[src/rtl/cpu_sequencer_pkg.sv]
`default_nettype none
// ============================================================================
// Module   : cpu_sequencer_pkg
// Purpose  : Shared CPU definitions: opcode encoding, sequencer state and
//            phase encoding, control-word layout and small decode helpers.
//            Used by the sequencer and the instruction decoder.
// Revision : 1.0  initial release
// ============================================================================
package cpu_sequencer_pkg;

  // Instruction-register opcode field
  typedef enum logic [2:0] {
    OP_HLT = 3'b000,
    OP_SKZ = 3'b001,
    OP_ADD = 3'b010,
    OP_AND = 3'b011,
    OP_XOR = 3'b100,
    OP_LDA = 3'b101,
    OP_STO = 3'b110,
    OP_JMP = 3'b111
  } opcode_e;

  // Sequencer states. The eight active states use their phase number as
  // their encoding; HALTED needs a ninth code and so a fourth state bit.
  typedef enum logic [3:0] {
    ST_ADDR     = 4'd0,
    ST_FETCH    = 4'd1,
    ST_LOAD_IR  = 4'd2,
    ST_IDLE     = 4'd3,
    ST_OP_ADDR  = 4'd4,
    ST_OP_FETCH = 4'd5,
    ST_ALU      = 4'd6,
    ST_STORE    = 4'd7,
    ST_HALTED   = 4'd8
  } state_e;

  localparam int unsigned PHASE_W      = 3;
  // HALTED shares phase code 7 with STORE; the halt output tells them apart.
  localparam logic [PHASE_W-1:0] PHASE_HALTED = 3'd7;

  // One bit per sequencer control output
  typedef struct packed {
    logic sel;
    logic rd;
    logic wr;
    logic ld_ir;
    logic ld_ac;
    logic ld_pc;
    logic inc_pc;
    logic data_e;
    logic halt;
  } ctrl_t;

  // Opcodes whose operand is read from memory and written into the ACC
  function automatic logic is_aluop(opcode_e op);
    return (op == OP_ADD) || (op == OP_AND) || (op == OP_XOR) || (op == OP_LDA);
  endfunction

  // Debug phase code for a state
  function automatic logic [PHASE_W-1:0] phase_of(state_e s);
    logic [PHASE_W-1:0] p;
    case (s)
      ST_HALTED: p = PHASE_HALTED;
      default:   p = s[PHASE_W-1:0];
    endcase
    return p;
  endfunction

endpackage : cpu_sequencer_pkg
`default_nettype wire

[src/rtl/cpu_sequencer.sv]
`default_nettype none
// ============================================================================
// Module   : cpu_sequencer
// Purpose  : Eight-phase instruction sequencer for the accumulator CPU.
//            A registered state plus a combinational control decode; memory
//            wait states stretch FETCH, OP_FETCH and STORE, and HLT parks the
//            machine in HALTED until reset.
// Revision : 1.0  initial release
// ============================================================================
module cpu_sequencer
  import cpu_sequencer_pkg::*;
(
  input  logic         clk,
  input  logic         rst,
  input  logic [2:0]   opcode,
  input  logic         zero,
  input  logic         mem_ready,
  output logic         sel,
  output logic         rd,
  output logic         wr,
  output logic         ld_ir,
  output logic         ld_ac,
  output logic         ld_pc,
  output logic         inc_pc,
  output logic         data_e,
  output logic         halt,
  output logic [2:0]   phase,
  output logic         instr_done
);

  state_e  state_q;
  state_e  state_d;
  opcode_e op;
  ctrl_t   ctrl;

  logic    op_alu;
  logic    op_sto;
  logic    fetch_stall;
  logic    opfetch_stall;
  logic    store_stall;

  // Opcode comes straight from the IR; it is stable from IDLE to STORE.
  assign op     = opcode_e'(opcode);
  assign op_alu = is_aluop(op);
  assign op_sto = (op == OP_STO);

  // Wait conditions: only memory-touching states hold for mem_ready
  assign fetch_stall   = !mem_ready;
  assign opfetch_stall = op_alu && !mem_ready;
  assign store_stall   = op_sto && !mem_ready;

  // State register; reset wins over every other input on the same edge
  always_ff @(posedge clk) begin
    if (rst) begin
      state_q <= ST_ADDR;
    end else begin
      state_q <= state_d;
    end
  end

  // Next-state: advance one phase per clock unless stalled or halting
  always_comb begin
    state_d = state_q;
    case (state_q)
      ST_ADDR:     state_d = ST_FETCH;
      ST_FETCH:    state_d = fetch_stall ? ST_FETCH : ST_LOAD_IR;
      ST_LOAD_IR:  state_d = ST_IDLE;
      ST_IDLE:     state_d = ST_OP_ADDR;
      ST_OP_ADDR:  state_d = (op == OP_HLT) ? ST_HALTED : ST_OP_FETCH;
      ST_OP_FETCH: state_d = opfetch_stall ? ST_OP_FETCH : ST_ALU;
      ST_ALU:      state_d = ST_STORE;
      ST_STORE:    state_d = store_stall ? ST_STORE : ST_ADDR;
      ST_HALTED:   state_d = ST_HALTED;
      // Unused encodings recover to the start of an instruction
      default:     state_d = ST_ADDR;
    endcase
  end

  // Control decode from current state, opcode and (in ALU only) zero
  always_comb begin
    ctrl = '0;
    case (state_q)
      ST_ADDR: begin
        ctrl.sel = 1'b1;
      end
      ST_FETCH: begin
        ctrl.sel = 1'b1;
        ctrl.rd  = 1'b1;
      end
      ST_LOAD_IR: begin
        ctrl.sel   = 1'b1;
        ctrl.rd    = 1'b1;
        ctrl.ld_ir = 1'b1;
      end
      ST_IDLE: begin
        ctrl.sel = 1'b1;
        ctrl.rd  = 1'b1;
      end
      ST_OP_ADDR: begin
        ctrl.inc_pc = 1'b1;
      end
      ST_OP_FETCH: begin
        ctrl.rd = op_alu;
      end
      ST_ALU: begin
        ctrl.rd     = op_alu;
        // Skip the next instruction when SKZ sees a zero accumulator
        ctrl.inc_pc = (op == OP_SKZ) && zero;
        ctrl.ld_pc  = (op == OP_JMP);
        // Drive the ACC onto the bus one cycle ahead of the write strobe
        ctrl.data_e = op_sto;
      end
      ST_STORE: begin
        ctrl.rd     = op_alu;
        ctrl.ld_ac  = op_alu;
        ctrl.ld_pc  = (op == OP_JMP);
        ctrl.wr     = op_sto;
        ctrl.data_e = op_sto;
      end
      ST_HALTED: begin
        ctrl.halt = 1'b1;
      end
      default: begin
        ctrl = '0;
      end
    endcase
  end

  assign sel    = ctrl.sel;
  assign rd     = ctrl.rd;
  assign wr     = ctrl.wr;
  assign ld_ir  = ctrl.ld_ir;
  assign ld_ac  = ctrl.ld_ac;
  assign ld_pc  = ctrl.ld_pc;
  assign inc_pc = ctrl.inc_pc;
  assign data_e = ctrl.data_e;
  assign halt   = ctrl.halt;
  assign phase  = phase_of(state_q);

  // Retire on the last STORE cycle; a reset on that edge cancels the retire
  assign instr_done = (state_q == ST_STORE) && !store_stall && !rst;

endmodule : cpu_sequencer
`default_nettype wire

[config.mk]
export PLATFORM = asap7
export DESIGN_NAME = cpu_sequencer
export DESIGN_NICKNAME = d
export VERILOG_FILES = /design/src/rtl/cpu_sequencer_pkg.sv /design/src/rtl/cpu_sequencer.sv
export SDC_FILE = /design/constraint.sdc
export NUM_CORES = 1
export LEC_CHECK = 0
export BUFFER_PORTS_ARGS = -buffer_cell BUFx2_ASAP7_75t_R
export CAP_MARGIN = 0
export CORE_MARGIN = 3
export CORE_UTILIZATION = 45
export CORNER = WC
export DETAILED_ROUTE_END_ITERATION = 12
export GPL_TIMING_DRIVEN = 0
export HOLD_SLACK_MARGIN = 6.0
export PLACE_DENSITY = 0.76
export SLEW_MARGIN = 30
export SYNTH_ARGS = -nofsm -noshare
export SYNTH_HDL_FRONTEND = slang
export SYNTH_SLANG_ARGS = --single-unit
[constraint.sdc]
# times in ps, capacitances in fF
create_clock -name clk -period 300 [get_ports clk]
set_clock_uncertainty 5 [all_clocks]
set_input_delay 15 -clock clk [delete_from_list [all_inputs] [get_ports clk]]
set_output_delay 15 -clock clk [all_outputs]
set_load 1 [all_outputs]
==> results.md, run 1 <==
- Status: finished with violations
- DR WL/cell: 1.712 µm
- Yosys warnings: 1
- Yosys reg bits: 4
- NetSw: 0.00003244 W
- Worst vdd ir: 2.397 mV
- CP Launch Type: flip-flop
- Hpwl dp: 157.8 µm
- Io pins: 20
- Num CTS Buffers: 3
- Largest register FFs: 4
- Total Power: 0.00009164 W
- Hold_ws: 21.65 ps
- FF-to-FF path depth: 6
- Reg2reg end: state_q[0]
- Setup TNS: -267.4 ps
- Worst endpoint required time: 280 ps
- Pwr dens: 7591 mW/mm²
- Worst Slack Setup Final: -27.34 ps
- Pre-Repair DR Iteration Count: 4
- GPL Wtd Cong: 0.4977
- Most frequent cells in the layout: 22 x BUFx2, 15 x BUFx3, 7 x BUFx6f
- Max Transition Viols Final: 0
- Most frequent CP cell: BUFx6f
- Crit-path max cell delay: 78 ps
- Share of layout cells above drive strength 1: 0.6442
- Area delta synth->final: 58.93%
- FMAX: 3055 MHz
- Net Sw Frac: 0.3539
- DP Area: 9.652 µm²
- DR vias: 734
- Via count of the first global-routing pass: 663
- Final Hold Vio Count: 0
- Clk sinks: 4
- Mean post-synth cell area: 0.1134 µm²
- Flop2flop setup slack: -18 ps
- TritonCTS clock tree: done
- Syn_nets: 74
- FP Rows: 14
- Clk buf depth: 2
- Clk pwr share: 0.144
- Setup slack at placement: -17.45 ps
- Seq/Total Area, Yosys: 0.1536
- Pin count of the biggest net entering global routing: 11
- Sequential share of power: 0.187
- Hold-fix buffers, CTS: 0
- Critical path's slowest cell: DFFHQNx1
- HP Class: input port to flip-flop
- Die ar.: 102.2 µm²
- Clock Latency Late Sink: 51 ps
- Final Instance Area: 12.07 µm²
- Clock-pin slew on the worst setup and hold paths: 16 ps
- Total core area: 15.31 µm²
- Ant diodes: 0
- Total congestion overflow: 0
- Die Y: 10.11 µm
- Critical path origin: state_q[1]
- Syn Inst Count: 67
- Crit path to: inc_pc
- DIE WIDTH: 10.11 µm
- CP endpoint kind: primary output
- Initial Util: 0.4962
- Crit path DAT: 307 ps
- Routed vias/inst: 5.561
- Leak: 193.1 nW
- Cell internal pwr: 0.00005901 W
- Worst-margin pin slew: 54.44 ps
- Crit Path Max Fanout: 6
- Post-Syn Area: 7.596 µm²
- Global-route wire length before repair: 309 µm
- Fillcell total: 80
- Total Routing Usage GR: 0.02464
- Initial detailed-routing violation count: 17
- Final Net Count: 113
- Post-DRT Antenna Nets: 0
- RSZ-0062 raised after global routing: true
- Setup Viol. Count Final: 15
- Crit Path Category: flip-flop to primary output
- Max-Cap Viols: 0
- Reg2Reg Launch Point: state_q[0]
- Port Buffer Count: 17
- Post-layout min period: 327.3 ps
- Biggest regs: state_q (4)
- Most flop-heavy register: state_q
- Root Buffer: BUFx2
- Synth unique cells: 26
- Crit path cell chain: BUFx6f -> BUFx6f -> AND4x2 -> AO21x1 -> BUFx3
- H-tree levels: 1
- WL final: 226 µm
- Max_slew headroom: 0.8299
- Final period util: 1.091
- # DRC: 0
- Gate power share: 0.670
- Most common cell after layout, fill and taps aside: BUFx2
- Failing checks: negative setup slack
## power by group through the flow
stage | sequential (W) | clock, W | combinational [W]
after floorplan | 0.0000176 | 0 | 0.0000354
after global placement | 0.0000177 | 0 | 0.0000448
after detailed placement | 0.0000177 | 0 | 0.0000449
after CTS | 0.0000171 | 0.0000128 | 0.0000589
after global routing | 0.0000172 | 0.0000139 | 0.0000639
final | 0.0000171 | 0.0000132 | 0.0000614
## how the worst min path moves through the flow
stage	from	to	slack [ps]	cells after the start
2_1_floorplan	opcode[0]	state_q[3]	34	3
3_3_place_gp	opcode[0]	state_q[3]	76	4
3_5_place_dp	opcode[0]	state_q[3]	76	4
4_1_cts	opcode[0]	state_q[3]	21	4
5_1_grt	opcode[0]	state_q[3]	27	4
6_report	opcode[0]	state_q[3]	22	4
## routing by layer
metal	wire length, µm	share of wire	global-route usage
M5	7	0.031	0.01090
M6	0	0	0
M3	104	0.46	0.04521
M4	46	0.20	0.02842
M7	0	0	0
M2	68	0.30	0.03810
## through the flow
stage          cells  utilization
2_1_floorplan     67            -
3_3_place_gp     112       0.6305
3_5_place_dp     112       0.6305
4_1_cts          126       0.7600
5_1_grt          132       0.7886
6_report         132       0.7886
## worst max-delay path, delay by kind of cell, from the launching register on
family          cells  cell delay (ps)
compound gates      1               30
buf+inv             3               90
flops               1               78
simple gates        1               57
## cells by family (layout without fill, tap and decap cells)
kind of cell,Yosys count,in the layout,synth area share
simple gates,29,29,0.3916
xor+xnor,2,2,0.04415
buf+inv,16,53,0.1478
flops,4,4,0.1536
compound gates,16,16,0.2630
## synthesized netlist by cell type, drive strengths merged
master | number | area share
INV | 9 | 0.060
AND3 | 7 | 0.081
BUF | 7 | 0.088
NAND2 | 7 | 0.081
AND2 | 4 | 0.046
AO21 | 4 | 0.046
DFFHQN | 4 | 0.15
OA21 | 4 | 0.054
AND4 | 3 | 0.042
NOR2 | 3 | 0.042
OA31 | 3 | 0.086
AOI21 | 2 | 0.031
OA211 | 2 | 0.031
AND5 | 1 | 0.038
AO32 | 1 | 0.015
NAND3 | 1 | 0.021
OR3 | 1 | 0.012
OR4 | 1 | 0.013
OR5 | 1 | 0.015
XNOR2 | 1 | 0.023
XOR2 | 1 | 0.021
## layout make-up
type	count	area, µm²	area share
Clock buffer	3	0.2187	0.01812
Tap cell	28	0.8165	0.06763
Buffer	7	0.8019	0.06643
Timing Repair Buffer	34	2.916	0.2415
Multi-Input combinational cell	47	5.599	0.4638
Inverter	9	0.5540	0.04589
Sequential cell	4	1.166	0.09662
## timing repair
item | CTS | global route
pin swaps | 8 | 5
cloned | 0 | 1
setup endpoints to repair | 16 | 15
resized for setup | 33 | 0
setup buffers | 11 | 5
Power figures use the tool's default switching activity.
==> run 2, diff against run 1 <==
Settings changed: CORE_MARGIN 3 to unset, CTS_BUF_LIST set to BUFx16f_ASAP7_75t_R, GPL_ROUTABILITY_DRIVEN set to 0.
==> results.md, run 2 (synthesized netlist as in run 1, its figures left out) <==
- Total Routing Usage GR: 0.07027 (+0.04563)
- Routed vias/inst: 5.779 (+3.9%)
- Io pins: 20 (unchanged)
- Port Buffer Count: 17 (unchanged)
- Final Hold Vio Count: 0 (unchanged)
- H-tree levels: 1 (unchanged)
- Pin count of the biggest net entering global routing: 11 (unchanged)
- Leak: 216.7 nW (+12%)
- Most frequent cells in the layout: 16 x BUFx3, 14 x BUFx2, 10 x BUFx6f
- Placed cell count: 112 (unchanged)
- DR vias: 757 (+3.1%)
- Multi-input logic area: 5.657 µm² (+1.0%)
- DIE WIDTH: 6.108 µm (-40%)
- Flop2flop setup slack: -25 ps (-7 ps)
- Final Net Count: 112 (-0.88%)
- CP endpoint kind: flip-flop
- Setup Viol. Count Final: 13 (-2)
- Pwr dens: 11,250 mW/mm² (+48%)
- Via count of the first global-routing pass: 712 (+7.4%)
- Die ar.: 37.31 µm² (-63%)
- FP Rows: 14 (unchanged)
- Global-route wire length before repair: 322 µm (+4.2%)
- Initial detailed-routing violation count: 6 (-11)
- Hold-fix buffers, CTS: 0 (unchanged)
- Crit path DAT: 346 ps (+39 ps)
- Max Transition Viols Final: 0 (unchanged)
- Finished Layout Cells: 131 (-0.76%)
- Crit Path Category: flip-flop to flip-flop
- Worst endpoint required time: 322 ps (+42 ps)
- Ant diodes: 0 (unchanged)
- Final period util: 1.082 (-0.009153)
- Initial Util: 0.4962 (unchanged)
- Num CTS Buffers: 3 (unchanged)
- Largest register FFs: 4 (unchanged)
- Worst vdd ir: 7.674 mV (+220%)
- Clock-pin slew on the worst setup and hold paths: 10 ps (-6 ps)
- Most common cell after layout, fill and taps aside: BUFx3
- FMAX: 3081 MHz (+0.85%)
- Clock Latency Late Sink: 46 ps (-5 ps)
- Fillcell total: 66 (-18%)
- Clk buf depth: 2 (unchanged)
- Crit Path Max Fanout: 4 (-2)
- Pre-Repair DR Iteration Count: 2 (-2)
- WL final: 201 µm (-11%)
- TritonCTS clock tree: done
- Register area: 1.166 µm² (unchanged)
- Biggest regs: state_q (4)
- CP Launch Type: flip-flop
- Total core area: 15.31 µm² (unchanged)
- Share of layout cells above drive strength 1: 0.6505 (+0.006255)
- Clk sinks: 4 (unchanged)
- Total congestion overflow: 0 (unchanged)
- RSZ-0062 raised after global routing: true
- Hpwl dp: 121.7 µm (-23%)
- Most flop-heavy register: state_q
- Failing checks: negative setup slack
- HP Class: input port to flip-flop
- Area delta synth->final: 71.60%
- # DRC: 0 (unchanged)
- Final Util: 0.8514 (+0.06286)
- Post-DRT Antenna Nets: 0 (unchanged)
- Max-Cap Viols: 0 (unchanged)
- Root Buffer: BUFx16f
- Status: finished with violations
- Worst Slack Setup Final: -24.60 ps (+2.746 ps)
- DR WL/cell: 1.534 µm (-10%)
- Post-layout min period: 324.6 ps (-2.746 ps)
- Die Y: 6.108 µm (-40%)
- Worst-margin pin slew: 63.05 ps (+8.609 ps)
- Max_slew headroom: 0.8030 (-0.02690)
run 2: final timing paths:
check	startpoint	to	depth (start not counted)
worst max-delay path	state_q[2]	state_q[0]	6
worst max register to register	state_q[2]	state_q[0]	6
worst min-delay path	opcode[0]	state_q[3]	4
worst min register to register	state_q[3]	state_q[3]	2
run 2: cell type report:
type | count | share of cell area
Tap cell | 28 | 0.06264
Multi-Input combinational cell | 47 | 0.4340
Clock buffer | 3 | 0.07383
Timing Repair Buffer | 34 | 0.2416
Buffer | 6 | 0.05593
Inverter | 9 | 0.04251
Sequential cell | 4 | 0.08949
run 2: timing repair:
action	in CTS	in global routing
resized for setup	27	10
pin swaps	9	10
setup buffers	14	3
endpoints found under the hold margin	0	0
endpoints found under the setup margin	16	16
gates cloned	0	0
run 2: critical path, cell delays in order (launching register included):
cell and delay, ps:
DFFHQNx1 77, BUFx6f 38, NOR2x2 21, BUFx2 35, AND3x1 41, AO32x1 46
OA31x2 42
run 2: metal layers:
layer / track usage / vias up / wire, µm
M1: - / 301 / -
M6: 0 / 0 / 0
M4: 0.02479 / 13 / 19
M2: 0.1454 / 391 / 71
M3: 0.1340 / 52 / 96
M7: 0 / - / 0
M5: 0.04005 / 0 / 12
run 2: where the power goes:
group | switching [W] | leakage (nW) | internal [W]
clock network | 0.00000939 | 21.2 | 0.0000537
registers | 0.00000149 | 10.9 | 0.0000161
logic | 0.0000274 | 185 | 0.0000383
run 2: stage by stage:
step / cell area [µm²] / total power [W] / hold slack [ps] / setup WS, ps / TNS, ps
2_1_floorplan: 7.596 / 0.00005304 / 33.58 / -8.138 / -18.62
4_1_cts: 12.26 / 0.0001379 / 27.03 / -28.27 / -209.4
3_5_place_dp: 9.652 / 0.00006212 / 76.78 / -17.84 / -76.01
3_3_place_gp: 9.652 / 0.00006194 / 76.77 / -16.54 / -74.60
6_report: 13.03 / 0.0001466 / 27.43 / -24.60 / -204.5
5_1_grt: 13.03 / 0.0001506 / 32.77 / -30.42 / -310.8
==> run 3, diff against run 2 <==
Settings changed: CORE_MARGIN set to 0.75.
==> results.md, run 3 (synthesized netlist as in run 1, its figures left out) <==
- Largest register FFs: 4 (unchanged)
- Most common cell after layout, fill and taps aside: BUFx2
- FP Rows: 14 (unchanged)
- Most frequent cells in the layout: 17 x BUFx2, 14 x BUFx3, 8 x BUFx6f
- Worst vdd ir: 5.116 mV (-33%)
- Biggest regs: state_q (4)
- Ant diodes: 0 (unchanged)
- Routed M3 length: 100 µm (+4.2%)
- Max Transition Viols Final: 0 (unchanged)
- Crit Path Category: flip-flop to flip-flop
- Crit path DAT: 346 ps (about the same)
- Buf/Inv on CP: 2 (unchanged)
- Cell family with most CP delay: compound AO/OA/AOI/OAI gates
- Critical path's slowest cell: DFFHQNx1
- Pin count of the biggest net entering global routing: 11 (unchanged)
- Post-layout min period: 324.9 ps (+0.3028 ps)
- Io pins: 20 (unchanged)
- Area delta synth->final: 67.95%
- Routed length on M4: 19 µm (unchanged)
- Worst Slack Setup Final: -24.90 ps (-0.3028 ps)
- Die ar.: 31.45 µm² (-16%)
- Pwr dens: 10,920 mW/mm² (-2.9%)
- Clock Latency Late Sink: 46 ps (about the same)
- DP Area: 9.652 µm² (unchanged)
- GR peak layer: M2
- Routed vias/inst: 5.877 (+1.7%)
- Total Routing Usage GR: 0.07424 (+0.003976)
- TritonCTS clock tree: done
- Setup Viol. Count Final: 15 (+2)
- Clk sinks: 4 (unchanged)
- Max_slew headroom: 0.7996 (-0.003373)
- Final Instance Area: 12.76 µm² (-2.1%)
- Max-Cap Viols: 0 (unchanged)
- Total core area: 15.31 µm² (unchanged)
- DR WL/cell: 1.515 µm (-1.2%)
- M3 Track Usage GR: 0.1490 (+0.01499)
- Die Y: 5.608 µm (-8.2%)
- Status: finished with violations
- Crit path cell chain: BUFx6f -> NOR2x2 -> BUFx2 -> AND3x1 -> AO32x1 -> OA31x2
- DIE WIDTH: 5.608 µm (-8.2%)
- # DRC: 0 (unchanged)
- Port Buffer Count: 17 (unchanged)
- Fillcell total: 77 (+17%)
- Global-route wire length before repair: 278 µm (-14%)
- WL final: 197 µm (-2.0%)
- FMAX: 3078 MHz (about the same)
- Initial detailed-routing violation count: 0 (-6)
- CP endpoint kind: flip-flop
- Num CTS Buffers: 3 (unchanged)
- Via count of the first global-routing pass: 678 (-4.8%)
- CP Launch Type: flip-flop
- Failing checks: negative setup slack
- Leak: 213.7 nW (-1.4%)
- Initial Util: 0.4962 (unchanged)
- Final Net Count: 111 (-0.89%)
- RSZ-0062 raised after global routing: true
- Total congestion overflow: 0 (unchanged)
- Hold_ws: 30.07 ps (+2.642 ps)
- M2 wire length: 71 µm (unchanged)
- M4 Use GR: 0.02349 (-0.001299)
- H-tree levels: 1 (unchanged)
- Post-DRT Antenna Nets: 0 (unchanged)
- Multi-input logic area: 5.599 µm² (-1.0%)
- Worst-margin pin slew: 64.13 ps (+1.079 ps)
- Most flop-heavy register: state_q
- Hold-fix buffers, CTS: 0 (unchanged)
- Root Buffer: BUFx16f
- Crit Path Max Fanout: 4 (unchanged)
- Clock-pin slew on the worst setup and hold paths: 9 ps (about the same)
- Clk buf depth: 2 (unchanged)
- HP Class: input port to flip-flop
- Worst endpoint required time: 321 ps (about the same)
- Crit-path max cell delay: 77 ps (about the same)
- M2 usage in global routing: 0.1602 (+0.01481)
- Pre-Repair DR Iteration Count: 1 (-1)
- Share of layout cells above drive strength 1: 0.6471 (-0.003427)
- Hpwl dp: 114.7 µm (-5.8%)
- Final Hold Vio Count: 0 (unchanged)
- Register area: 1.166 µm² (unchanged)
- Final period util: 1.083 (about the same)
- DR vias: 764 (+0.92%)
run 3: worst paths after layout:
check | start | endpoint | slack [ps] | cells past startpoint
worst min register to register | state_q[2] | state_q[1] | 175 | 5
worst max register to register | state_q[2] | state_q[0] | -25 | 6
worst min-delay path | opcode[0] | state_q[3] | 30 | 4
worst max-delay path | state_q[2] | state_q[0] | -25 | 6
run 3: layout make-up:
class | instances | area share
clock buffer | 3 | 0.07543
inverter | 9 | 0.04571
tap | 28 | 0.06400
buffer | 6 | 0.05714
multi-input combinational | 47 | 0.4389
timing repair buffer | 33 | 0.2274
sequential | 4 | 0.09143
run 3: worst reg2reg max path, stage delays in order (launching register included):
cell and delay (ps):
DFFHQNx1 77, BUFx6f 38, NOR2x2 23, BUFx2 36
AND3x1 42, AO32x1 43, OA31x2 41
run 3: metal layers:
metal  vias up  part of all wire
M7           -                 0
M1         301                 -
M4          13             0.096
M2         397              0.36
M5           0             0.025
M6           0                 0
M3          53              0.51
run 3: report_power, final:
part	switching (W)	internal (W)	leakage, nW
sequential	0.00000151	0.0000161	10.9
clock	0.00000916	0.0000537	21.2
combinational	0.0000254	0.0000332	182
run 3: repair_timing:
action | 4_1_cts | 5_1_grt
pin swaps | 5 | 13
hold endpoints to repair | 0 | 0
setup buffers | 8 | 8
gates cloned | 0 | 0
endpoints found under the setup margin | 16 | 16
gates resized for setup | 25 | 12
run 3: stage by stage:
step                  util  instances  worst slack, ps  setup TNS, ps  total power, W
finish              0.8333        130           -24.90         -210.4       0.0001393
global route        0.8333        130           -33.60         -323.3       0.0001428
floorplan                -         67           -8.138         -18.62      0.00005304
global placement    0.6305        112           -16.53         -73.43      0.00006184
detailed placement  0.6305        112           -18.75         -83.72      0.00006193
CTS                 0.7724        122           -24.00         -207.1       0.0001335
